<file path="config.mk">
export PLATFORM = ihp-sg13g2
export DESIGN_NAME = core_bus_arbiter
export DESIGN_NICKNAME = d
export VERILOG_FILES = /design/src/rtl/core_bus_arbiter.sv
export SDC_FILE = /design/constraint.sdc
export NUM_CORES = 1
export LEC_CHECK = 0
export BUFFER_PORTS_ARGS = -buffer_cell sg13g2_buf_2
export CAP_MARGIN = 20
export CORE_UTILIZATION = 38
export DETAILED_ROUTE_END_ITERATION = 8
export PLACE_DENSITY_LB_ADDON = 0.05
export SYNTH_ARGS = -nofsm -noshare
export SYNTH_HDL_FRONTEND = slang
export SYNTH_SLANG_ARGS = --single-unit
</file>
<file path="constraint.sdc">
create_clock -name clk -period 2.06 [get_ports clk]
set_input_delay 0.206 -clock clk [delete_from_list [all_inputs] [get_ports clk]]
set_output_delay 0.206 -clock clk [all_outputs]
set_load 0.02 [all_outputs]
</file>
<file path="src/rtl/core_bus_arbiter.sv">
// Purpose: arbitrates instruction fetch and load/store onto one AXI4-Lite master port, one transaction in flight.
// Latency: req to done is 3 cycles for reads and writes with a zero-wait slave; back-to-back grants are possible.
// Backpressure: AXI valids hold until their ready; a requester holds req until its done pulse.
module core_bus_arbiter #(
    parameter int         ADDR_WIDTH = 32,
    parameter logic [2:0] PROT       = 3'b000
) (
    input  logic                  clk,
    input  logic                  rstn,
    input  logic                  i_req,
    input  logic [ADDR_WIDTH-1:0] i_addr,
    output logic                  i_done,
    output logic [31:0]           i_rdata,
    input  logic                  d_req,
    input  logic                  d_we,
    input  logic [ADDR_WIDTH-1:0] d_addr,
    input  logic [31:0]           d_wdata,
    input  logic [3:0]            d_wstrb,
    output logic                  d_done,
    output logic [31:0]           d_rdata,
    output logic                  d_err,
    output logic [ADDR_WIDTH-1:0] m_axi_araddr,
    output logic                  m_axi_arvalid,
    output logic [2:0]            m_axi_arprot,
    input  logic                  m_axi_arready,
    input  logic [31:0]           m_axi_rdata,
    input  logic [1:0]            m_axi_rresp,
    input  logic                  m_axi_rvalid,
    output logic                  m_axi_rready,
    output logic [ADDR_WIDTH-1:0] m_axi_awaddr,
    output logic                  m_axi_awvalid,
    output logic [2:0]            m_axi_awprot,
    input  logic                  m_axi_awready,
    output logic [31:0]           m_axi_wdata,
    output logic [3:0]            m_axi_wstrb,
    output logic                  m_axi_wvalid,
    input  logic                  m_axi_wready,
    input  logic [1:0]            m_axi_bresp,
    input  logic                  m_axi_bvalid,
    output logic                  m_axi_bready,
    output logic [2:0]            state
);

    typedef enum logic [2:0] {
        S_IDLE = 3'd0,
        S_AR   = 3'd1,
        S_R    = 3'd2,
        S_AWW  = 3'd3,
        S_B    = 3'd4
    } state_t;

    state_t                  st, st_nxt;
    logic                    last_d, last_d_nxt;
    logic                    cur_d, cur_d_nxt;
    logic [ADDR_WIDTH-1:0]   addr_r, addr_nxt;
    logic [31:0]             wdata_r, wdata_nxt;
    logic [3:0]              wstrb_r, wstrb_nxt;
    logic                    arvalid_r, arvalid_nxt;
    logic                    rready_r, rready_nxt;
    logic                    awvalid_r, awvalid_nxt;
    logic                    wvalid_r, wvalid_nxt;
    logic                    bready_r, bready_nxt;
    logic                    i_done_r, i_done_nxt;
    logic                    d_done_r, d_done_nxt;
    logic                    d_err_r, d_err_nxt;
    logic [31:0]             i_rdata_r, i_rdata_nxt;
    logic [31:0]             d_rdata_r, d_rdata_nxt;
    logic                    req_i, req_d, grant_d, aw_left, w_left;

    // A requester still shows req during its own done cycle, so mask it to avoid a repeat grant.
    assign req_i   = i_req & ~i_done_r;
    assign req_d   = d_req & ~d_done_r;
    assign grant_d = req_d & (~req_i | ~last_d);
    assign aw_left = awvalid_r & ~m_axi_awready;
    assign w_left  = wvalid_r & ~m_axi_wready;

    always_comb begin
        st_nxt      = st;
        last_d_nxt  = last_d;
        cur_d_nxt   = cur_d;
        addr_nxt    = addr_r;
        wdata_nxt   = wdata_r;
        wstrb_nxt   = wstrb_r;
        arvalid_nxt = arvalid_r;
        rready_nxt  = rready_r;
        awvalid_nxt = awvalid_r;
        wvalid_nxt  = wvalid_r;
        bready_nxt  = bready_r;
        i_done_nxt  = 1'b0;
        d_done_nxt  = 1'b0;
        d_err_nxt   = 1'b0;
        i_rdata_nxt = i_rdata_r;
        d_rdata_nxt = d_rdata_r;
        case (st)
            S_IDLE: begin
                if (req_i || req_d) begin
                    cur_d_nxt  = grant_d;
                    last_d_nxt = grant_d;
                    addr_nxt   = grant_d ? d_addr : i_addr;
                    wdata_nxt  = d_wdata;
                    wstrb_nxt  = d_wstrb;
                    if (grant_d && d_we) begin
                        awvalid_nxt = 1'b1;
                        wvalid_nxt  = 1'b1;
                        st_nxt      = S_AWW;
                    end else begin
                        arvalid_nxt = 1'b1;
                        st_nxt      = S_AR;
                    end
                end
            end
            S_AR: begin
                if (m_axi_arready) begin
                    arvalid_nxt = 1'b0;
                    rready_nxt  = 1'b1;
                    st_nxt      = S_R;
                end
            end
            S_R: begin
                if (m_axi_rvalid) begin
                    rready_nxt = 1'b0;
                    st_nxt     = S_IDLE;
                    if (cur_d) begin
                        d_done_nxt  = 1'b1;
                        d_rdata_nxt = m_axi_rdata;
                        d_err_nxt   = |m_axi_rresp;
                    end else begin
                        i_done_nxt  = 1'b1;
                        i_rdata_nxt = m_axi_rdata;
                    end
                end
            end
            S_AWW: begin
                // AW and W complete independently, in either order.
                awvalid_nxt = aw_left;
                wvalid_nxt  = w_left;
                if (!aw_left && !w_left) begin
                    bready_nxt = 1'b1;
                    st_nxt     = S_B;
                end
            end
            S_B: begin
                if (m_axi_bvalid) begin
                    bready_nxt = 1'b0;
                    d_done_nxt = 1'b1;
                    d_err_nxt  = |m_axi_bresp;
                    st_nxt     = S_IDLE;
                end
            end
            default: st_nxt = S_IDLE;
        endcase
    end

    always_ff @(posedge clk or negedge rstn) begin
        if (!rstn) begin
            st        <= S_IDLE;
            last_d    <= 1'b0;
            cur_d     <= 1'b0;
            addr_r    <= '0;
            wdata_r   <= '0;
            wstrb_r   <= '0;
            arvalid_r <= 1'b0;
            rready_r  <= 1'b0;
            awvalid_r <= 1'b0;
            wvalid_r  <= 1'b0;
            bready_r  <= 1'b0;
            i_done_r  <= 1'b0;
            d_done_r  <= 1'b0;
            d_err_r   <= 1'b0;
            i_rdata_r <= '0;
            d_rdata_r <= '0;
        end else begin
            st        <= st_nxt;
            last_d    <= last_d_nxt;
            cur_d     <= cur_d_nxt;
            addr_r    <= addr_nxt;
            wdata_r   <= wdata_nxt;
            wstrb_r   <= wstrb_nxt;
            arvalid_r <= arvalid_nxt;
            rready_r  <= rready_nxt;
            awvalid_r <= awvalid_nxt;
            wvalid_r  <= wvalid_nxt;
            bready_r  <= bready_nxt;
            i_done_r  <= i_done_nxt;
            d_done_r  <= d_done_nxt;
            d_err_r   <= d_err_nxt;
            i_rdata_r <= i_rdata_nxt;
            d_rdata_r <= d_rdata_nxt;
        end
    end

    assign i_done        = i_done_r;
    assign i_rdata       = i_rdata_r;
    assign d_done        = d_done_r;
    assign d_rdata       = d_rdata_r;
    assign d_err         = d_err_r;
    assign m_axi_araddr  = addr_r;
    assign m_axi_arvalid = arvalid_r;
    assign m_axi_arprot  = PROT;
    assign m_axi_rready  = rready_r;
    assign m_axi_awaddr  = addr_r;
    assign m_axi_awvalid = awvalid_r;
    assign m_axi_awprot  = PROT;
    assign m_axi_wdata   = wdata_r;
    assign m_axi_wstrb   = wstrb_r;
    assign m_axi_wvalid  = wvalid_r;
    assign m_axi_bready  = bready_r;
    assign state         = st;

endmodule
</file>
==> results of run 1 <==
[per-layer routing]
metal / GRT usage / part of all wire / vias to the layer above
Metal5: 0 / 0 / -
Metal4: 0.00009979 / 0.0024 / 0
Metal3: 0.1368 / 0.47 / 25
Metal2: 0.1895 / 0.53 / 2088
Metal1: - / - / 2408
[area by class of cell]
cell class / count / share of cell area
timing repair buffer: 404 / 0.2352
sequential: 144 / 0.4401
multi-input combinational: 219 / 0.2187
tie: 6 / 0.002717
clock inverter: 16 / 0.005434
clock buffer: 49 / 0.09384
inverter: 8 / 0.003962
[stage by stage]
stage	hold slack (ns)	instance area, µm²	total power, mW	cells
after CTS	0.005252	15620	13.77	821
after global routing	-0.0004041	16030	14.26	846
after floorplan	0.2924	11660	8.912	438
after detailed placement	0.2831	14030	10.40	756
after global placement	0.2825	14030	10.41	756
final	0.03846	16030	13.65	846
[Yosys cell counts]
| cell | number |
|---|---|
| mux2_1 | 164 |
| dfrbpq_1 | 144 |
| buf_1 | 38 |
| o21ai_1 | 14 |
| buf_16 | 10 |
| buf_8 | 8 |
| buf_4 | 5 |
| inv_1 | 5 |
| nand2_1 | 5 |
| nor3_1 | 5 |
| nor2_1 | 4 |
| a21o_1 | 3 |
| a21oi_1 | 3 |
| and2_1 | 3 |
| nor2b_1 | 3 |
| or2_1 | 3 |
| nand2_2 | 2 |
| nand4_1 | 2 |
| a221oi_1 | 1 |
| a22oi_1 | 1 |
| inv_2 | 1 |
| inv_4 | 1 |
| inv_8 | 1 |
| nand2b_1 | 1 |
| nand3_1 | 1 |
| nand3b_1 | 1 |
| nor2_2 | 1 |
| nor2b_2 | 1 |
| nor4_2 | 1 |
| tielo | 1 |
[what timing repair did]
action	in CTS	in global routing
hold buffers	0	25
setup buffers	0	0
endpoints found under the hold margin	0	26
[registers in the layout, summed over array words and instances (netlist names), 3 cells and up]
register	cells
state	3
d_rdata	32
i_rdata	32
m_axi_wstrb	4
m_axi_wdata	32
m_axi_araddr	32
[cells by family (layout without fill, tap and decap cells)]
family	after synthesis	in the layout
muxes	164	164
other	1	6
buffers and inverters	69	477
and+or+nand+nor	33	33
AOI/OAI and AO/OA	22	22
DFF	144	144
[critical path: stages (launching register included)]
cell and delay [ns]:
dfrbpq_1 0.26, buf_1 0.19, inv_8 0.05, nor2_2 0.08
nand4_1 0.17, buf_1 0.20, buf_1 0.20, mux2_1 0.17
[power breakdown]
part | internal (mW) | total, mW | switching [mW]
registers | 5.66 | 6.20 | 0.548
clock network | 2.32 | 3.30 | 0.979
logic | 2.07 | 4.15 | 2.08
[final timing paths]
| kind | start | slack [ns] | end | depth (start not counted) |
|---|---|---|---|---|
| min in group asynchronous | rstn | 0.10 | d_rdata[2] | 1 |
| max in group asynchronous | rstn | 1.26 | m_axi_wdata[7] | 4 |
| worst max-delay path | state[1] | 0.63 | d_rdata[13] | 7 |
| worst min-delay path | m_axi_rdata[16] | 0.04 | i_rdata[16] | 2 |
| worst min register to register | m_axi_arvalid | 0.29 | m_axi_arvalid | 2 |
| worst max register to register | state[1] | 0.63 | d_rdata[13] | 7 |
==> flow_summary.toml, run 1 <==
[status]
status = "finished, violations left"
violations = "fanout limit"

[timing]
fin_tns_setup_ns = 0
period_minus_slack_ns = 1.435
rsz0062_at_grt = "false"
fin_skew_ns = 0.007018
drv_slew = 0
setup_viol = 0
tightestPinTransition_ns = 0.3331
drv_fanout = 1
fin_crit_sh = 0.6966
worst_slack_ns = 0.6250
relSlewSlack = 0.8672
max_freq_mhz = 696.9
hold_viol_final = 0

[synthesis]
synth_area_leaders = "dfrbpq_1 61%, mux2_1 26%, buf_16 3.9%"
syn_area_um2 = 11620
ys_warn_count = 1
synth_cell_types = 30
synth_top_area_cell = "dfrbpq_1"
yosys.area.top_type_share = 0.6070
postSynthAreaPerCell_um2 = 26.84
synth_xor_area_frac = 0
synth_compound_area_frac = 0.01873
synthMuxAreaShare = 0.2561
synth_cells = 433
synth_comb_area_leader = "multiplexers"
synthSimpleGateAreaFrac = 0.02685
ys_ff_latch = 144
ys_seq_area_frac = 0.6070

[power_and_ir_drop]
p_per_area_nw_per_um2 = 851.8
vdd_drop_max_v = 0.009443
leakagePower_nw = 990.0

[floorplanning]
ioPinCount = 327
core-area_um2 = 29640
num_rows = 45
die_area_um2 = 44050
die_x_um = 209.9
start_util = 0.3921
taps = 0
die_h_um = 209.9

[detailed_routing]
first_pass_iters = 4
routed_wl_um = 27420
dr_wl_metal3_um = 12770
num_vias = 4521
route.detailed.drc = 0
routedWlPerCell_um = 32.41
wl_metal4_um = 67
via_per_inst = 5.344
ant_nets = 0
drtIter0Drc = 170
wl_metal2_um = 14570

[finish]
multiInputGateArea_um2 = 3505
ff_latch_area_um2 = 7054
fin_nets = 978
final_cell_mix = "325 x buf_2, 164 x mux2_1, 144 x dfrbpq_1"
areaGrowthSynthToFinish_pct = 37.92
n_fill_cell = 1586
postLayoutCoreUtil = 0.5408
drive_gt1_frac = 0.4551
n_antenna_cell = 0
mostFrequentLayoutCell = "buf_2"

[clock_network]
cts_resized = 0
cts_buffers = 49
clock-root-buffer = "buf_8"
cts_tree = "done"
cts_buffer_depth = 3
cts_htree_levels = 5
path_clk_slew_ns = 0.03
clkSinkCount = 144
clk_latency_ns = 0.37

[placement]
dp_hpwl_um = 21960
pre_cts_slack_ns = 0.5788
place.gp.congestion = 0.5907
portBuffers = 320

[flow_run]
max_cap_viol_count = 0

[critical_path]
arrival_ns = 1.68
cp_data_required_time_ns = 2.31
critPathKind = "reg2reg"
end_kind = "flop"
start_kind = "flop"
crit_fanout = 8

[global_route]
track_usage = 0.08032
grt_max_degree = 17
grt_pass1_wl_um = 39430
grt_pass1_vias = 5082
antenna_found_initial = 0
grt-ovfl-total = 0

[min_path]
hp-class = "in2reg"
Power figures use the tool's default switching activity.
==> run 2, diff against run 1 <==
clock period = 1.2 ns   (was 2.06 ns; I/O delays follow)
==> flow_summary.toml, run 2 (synthesis results as in run 1) <==
[power_and_ir_drop]
power_mw = 23.98
leakagePower_nw = 949.9
vdd_drop_max_v = 0.03423
p_per_area_nw_per_um2 = 1380

[floorplanning]
taps = 0
die_h_um = 209.9
start_util = 0.3921
num_rows = 45
die_x_um = 209.9
die_area_um2 = 44050
core-area_um2 = 29640
ioPinCount = 327

[detailed_routing]
first_pass_iters = 4
via_per_inst = 5.268
num_vias = 4810
routedWlPerCell_um = 31.67
drtIter0Drc = 135
route.detailed.drc = 0
routed_wl_um = 28910
ant_nets = 0

[timing]
rsz0062_at_grt = "false"
tightestPinTransition_ns = 0.2470
fin_skew_ns = 0.007371
setup_viol = 0
period_minus_slack_ns = 1.109
fin_tns_setup_ns = 0
drv_slew = 0
hold_viol_final = 0
fin_crit_sh = 0.9244
max_freq_mhz = 901.5
relSlewSlack = 0.9015
drv_fanout = 1

[clock_network]
path_clk_slew_ns = 0.03
cts_htree_levels = 5
clkSinkCount = 144
clock-root-buffer = "buf_8"
cts_tree = "done"
cts_buffer_depth = 3
clk_latency_ns = 0.37
cts_buffers = 49

[global_route]
antenna_found_initial = 0
grt_max_degree = 17
track_usage = 0.08626
grt_pass1_wl_um = 42590
grt-ovfl-total = 0
grt_pass1_vias = 5581

[finish]
areaGrowthSynthToFinish_pct = 49.45
drive_gt1_frac = 0.4578
final_cell_mix = "334 x buf_2, 164 x mux2_1, 144 x dfrbpq_1"
postLayoutCoreUtil = 0.5860
fin_nets = 1045
n_antenna_cell = 0
n_fill_cell = 1443
mostFrequentLayoutCell = "buf_2"

[critical_path]
r2r_start = "i_done"
end_kind = "flop"
crit_fanout = 8
r2r_end = "m_axi_araddr[11]"
ff2ff_setup_slack_ns = 0.09
arrival_ns = 1.36
critPathKind = "reg2reg"
start_kind = "flop"
cp_data_required_time_ns = 1.45
ff2ff_path_depth = 5

[status]
status = "finished, violations left"
violations = "fanout limit"

[flow_run]
max_cap_viol_count = 0

[placement]
dp_hpwl_um = 22370
portBuffers = 320
place.gp.congestion = 0.5814

[min_path]
hp-class = "in2async"
-- run 2: area by class of cell --
class                           instances  area, µm²  area share
Sequential cell                       144       7054      0.4062
Clock inverter                         16      87.09    0.005015
Inverter                                8      63.50    0.003657
Clock buffer                           49       1504     0.08661
Tie cell                                6      43.55    0.002507
Timing Repair Buffer                  471       5109      0.2942
Multi-Input combinational cell        219       3505      0.2018
-- run 2: per-layer routing --
| metal | global-route usage | part of all wire | routed length (µm) |
|---|---|---|---|
| Metal4 | 0.00009979 | 0.0032 | 93 |
| Metal5 | 0 | 0 | 0 |
| Metal3 | 0.1416 | 0.46 | 13180 |
| Metal2 | 0.2105 | 0.54 | 15640 |
-- run 2: worst max-delay path by stage --
stage / from / to / slack, ns / cells after the start
after floorplan: state[1] / i_rdata[10] / 0.15 / 6
after global placement: state[1] / d_rdata[15] / 0.06 / 7
after detailed placement: state[1] / d_rdata[18] / 0.04 / 7
after CTS: state[1] / d_rdata[18] / 0.04 / 7
after global routing: state[0] / d_rdata[18] / 0.01 / 7
final: i_done / m_axi_araddr[11] / 0.09 / 5
-- run 2: through the flow --
step / hold slack, ns / cells / cell area (µm²) / worst slack (ns)
after floorplan: 0.2170 / 438 / 11660 / 0.1504
after global placement: 0.2807 / 770 / 14510 / 0.06460
after detailed placement: 0.2860 / 770 / 14510 / 0.04007
after CTS: 0.006976 / 911 / 17340 / 0.03558
after global routing: 0.00009115 / 913 / 17370 / 0.01289
final: 0.03319 / 913 / 17370 / 0.09072
-- run 2: power breakdown --
group	total, mW	internal [mW]	switching (mW)
registers	10.6	9.71	0.910
clock network	5.71	3.99	1.72
logic	7.64	3.92	3.72
-- run 2: critical path: stages (launching register included) --
cell and delay, ns:
dfrbpq_1 0.19, nor2b_1 0.05, o21ai_1 0.22, buf_8 0.16
buf_1 0.18, mux2_1 0.20
-- run 2: what timing repair did --
item,4_1_cts,5_1_grt
resized for setup,0,0
setup buffers,0,1
hold endpoints to repair,106,1
hold buffers,76,1
setup endpoints to repair,0,17
==> run 3, diff against run 2 <==
CORE_UTILIZATION = 35   (was 38)
==> flow_summary.toml, run 3 (synthesis results as in run 1) <==
[detailed_routing]
wl_metal4_um = 197
routedWlPerCell_um = 32.23
wl_metal2_um = 15910
ant_nets = 0
num_vias = 4790
dr_wl_metal3_um = 13250
via_per_inst = 5.258
routed_wl_um = 29360
drtIter0Drc = 115
first_pass_iters = 4
route.detailed.drc = 0

[floorplanning]
core-area_um2 = 32320
num_rows = 47
die_x_um = 217.2
die_area_um2 = 47180
taps = 0
die_h_um = 217.2
start_util = 0.3596
ioPinCount = 327

[power_and_ir_drop]
p_per_area_nw_per_um2 = 1388
power_mw = 23.86
vdd_drop_max_v = 0.01633
leakagePower_nw = 1117

[global_route]
grt_pass1_vias = 5575
grt-ovfl-total = 0
antenna_found_initial = 0
track_usage = 0.08178
grt_max_degree = 17
grt_pass1_wl_um = 43250

[critical_path]
cp_data_required_time_ns = 1.44
ff2ff_path_depth = 6
r2r_start = "state[1]"
r2r_end = "m_axi_wdata[27]"
critPathKind = "reg2reg"
ff2ff_setup_slack_ns = 0.09
arrival_ns = 1.36
crit_fanout = 8
end_kind = "flop"
start_kind = "flop"

[placement]
place.gp.congestion = 0.6004
portBuffers = 320
dp_hpwl_um = 23320

[timing]
hold_viol_final = 0
tightestPinTransition_ns = 0.2287
period_minus_slack_ns = 1.113
rsz0062_at_grt = "false"
setup_viol = 0
max_freq_mhz = 898.5
drv_slew = 0
relSlewSlack = 0.9088
fin_skew_ns = 0.007842
fin_tns_setup_ns = 0
fin_crit_sh = 0.9275
drv_fanout = 1

[clock_network]
cts_tree = "done"
cts_buffer_depth = 3
cts_htree_levels = 5
clkSinkCount = 144
path_clk_slew_ns = 0.03
cts_buffers = 49
clk_latency_ns = 0.37
clock-root-buffer = "buf_8"

[min_path]
min_to = "state[0]"
hp-class = "in2reg"
hold_path_depth = 4
worstHoldStart = "m_axi_arready"

[finish]
postLayoutCoreUtil = 0.5317
n_antenna_cell = 0
areaGrowthSynthToFinish_pct = 47.87
fin_nets = 1043
drive_gt1_frac = 0.4490
mostFrequentLayoutCell = "buf_2"
final_cell_mix = "331 x buf_2, 164 x mux2_1, 142 x dfrbpq_1"
n_fill_cell = 1703

[status]
status = "finished, violations left"
violations = "fanout limit"

[flow_run]
max_cap_viol_count = 0
run 3: cell count changes in the layout (fill, tap and decap cells not counted):
cell and delta:
buf_8 -10, dfrbpq_2 +2, dfrbpq_1 -2, buf_2 -3, buf_1 +11, dlygate4sd3_1 -2
buf_4 +2
run 3: power by group:
part / switching (mW) / internal (mW) / total (mW)
logic: 3.68 / 3.81 / 7.49
clock network: 1.70 / 3.99 / 5.69
registers: 0.962 / 9.71 / 10.7
total: 6.35 / 17.5 / 23.9
run 3: metal layers:
metal,share of wire,global-route usage,up-vias
Metal5,0,0,-
Metal4,0.0067,0.001209,0
Metal3,0.45,0.1324,20
Metal2,0.54,0.2008,2228
Metal1,-,-,2542
run 3: what timing repair did:
| action | CTS | global route |
|---|---|---|
| setup endpoints to repair | 0 | 25 |
| gates resized for setup | 0 | 3 |
| hold endpoints to repair | 105 | 0 |
| setup buffers | 0 | 0 |
| hold buffers | 75 | 0 |
run 3: metrics by stage:
step / area, µm² / cells / worst slack [ns] / hold slack [ns]
floorplan: 11660 / 438 / 0.1504 / 0.2170
global placement: 14360 / 771 / 0.06033 / 0.2787
detailed placement: 14360 / 771 / 0.04539 / 0.2769
CTS: 17180 / 911 / 0.03816 / 0.003005
global route: 17180 / 911 / 0.01959 / 0.007655
finish: 17180 / 911 / 0.08697 / 0.02756
run 3: final cells by class:
class / instances / area [µm²] / share of cell area
sequential: 144 / 7058 / 0.4107
timing repair buffer: 469 / 4922 / 0.2865
multi-input combinational: 219 / 3505 / 0.2040
clock buffer: 49 / 1504 / 0.08753
clock inverter: 16 / 87.09 / 0.005068
inverter: 8 / 63.50 / 0.003695
tie: 6 / 43.55 / 0.002534
run 3: critical path: stages (launching register included):
cell      delay (ns)
dfrbpq_2        0.23
nor3_1          0.13
o21ai_1         0.12
buf_8           0.12
buf_8           0.08
buf_2           0.14
mux2_1          0.17
run 3: worst max path at each step:
stage               startpoint          endpoint  slack, ns  depth (start not counted)
finish                state[1]   m_axi_wdata[27]       0.09                          6
global route          state[0]   m_axi_wdata[27]       0.02                          6
global placement      state[1]   m_axi_wdata[26]       0.06                          6
CTS                   state[1]  m_axi_araddr[12]       0.04                          5
floorplan             state[1]       i_rdata[10]       0.15                          6
detailed placement    state[1]  m_axi_araddr[12]       0.05                          5
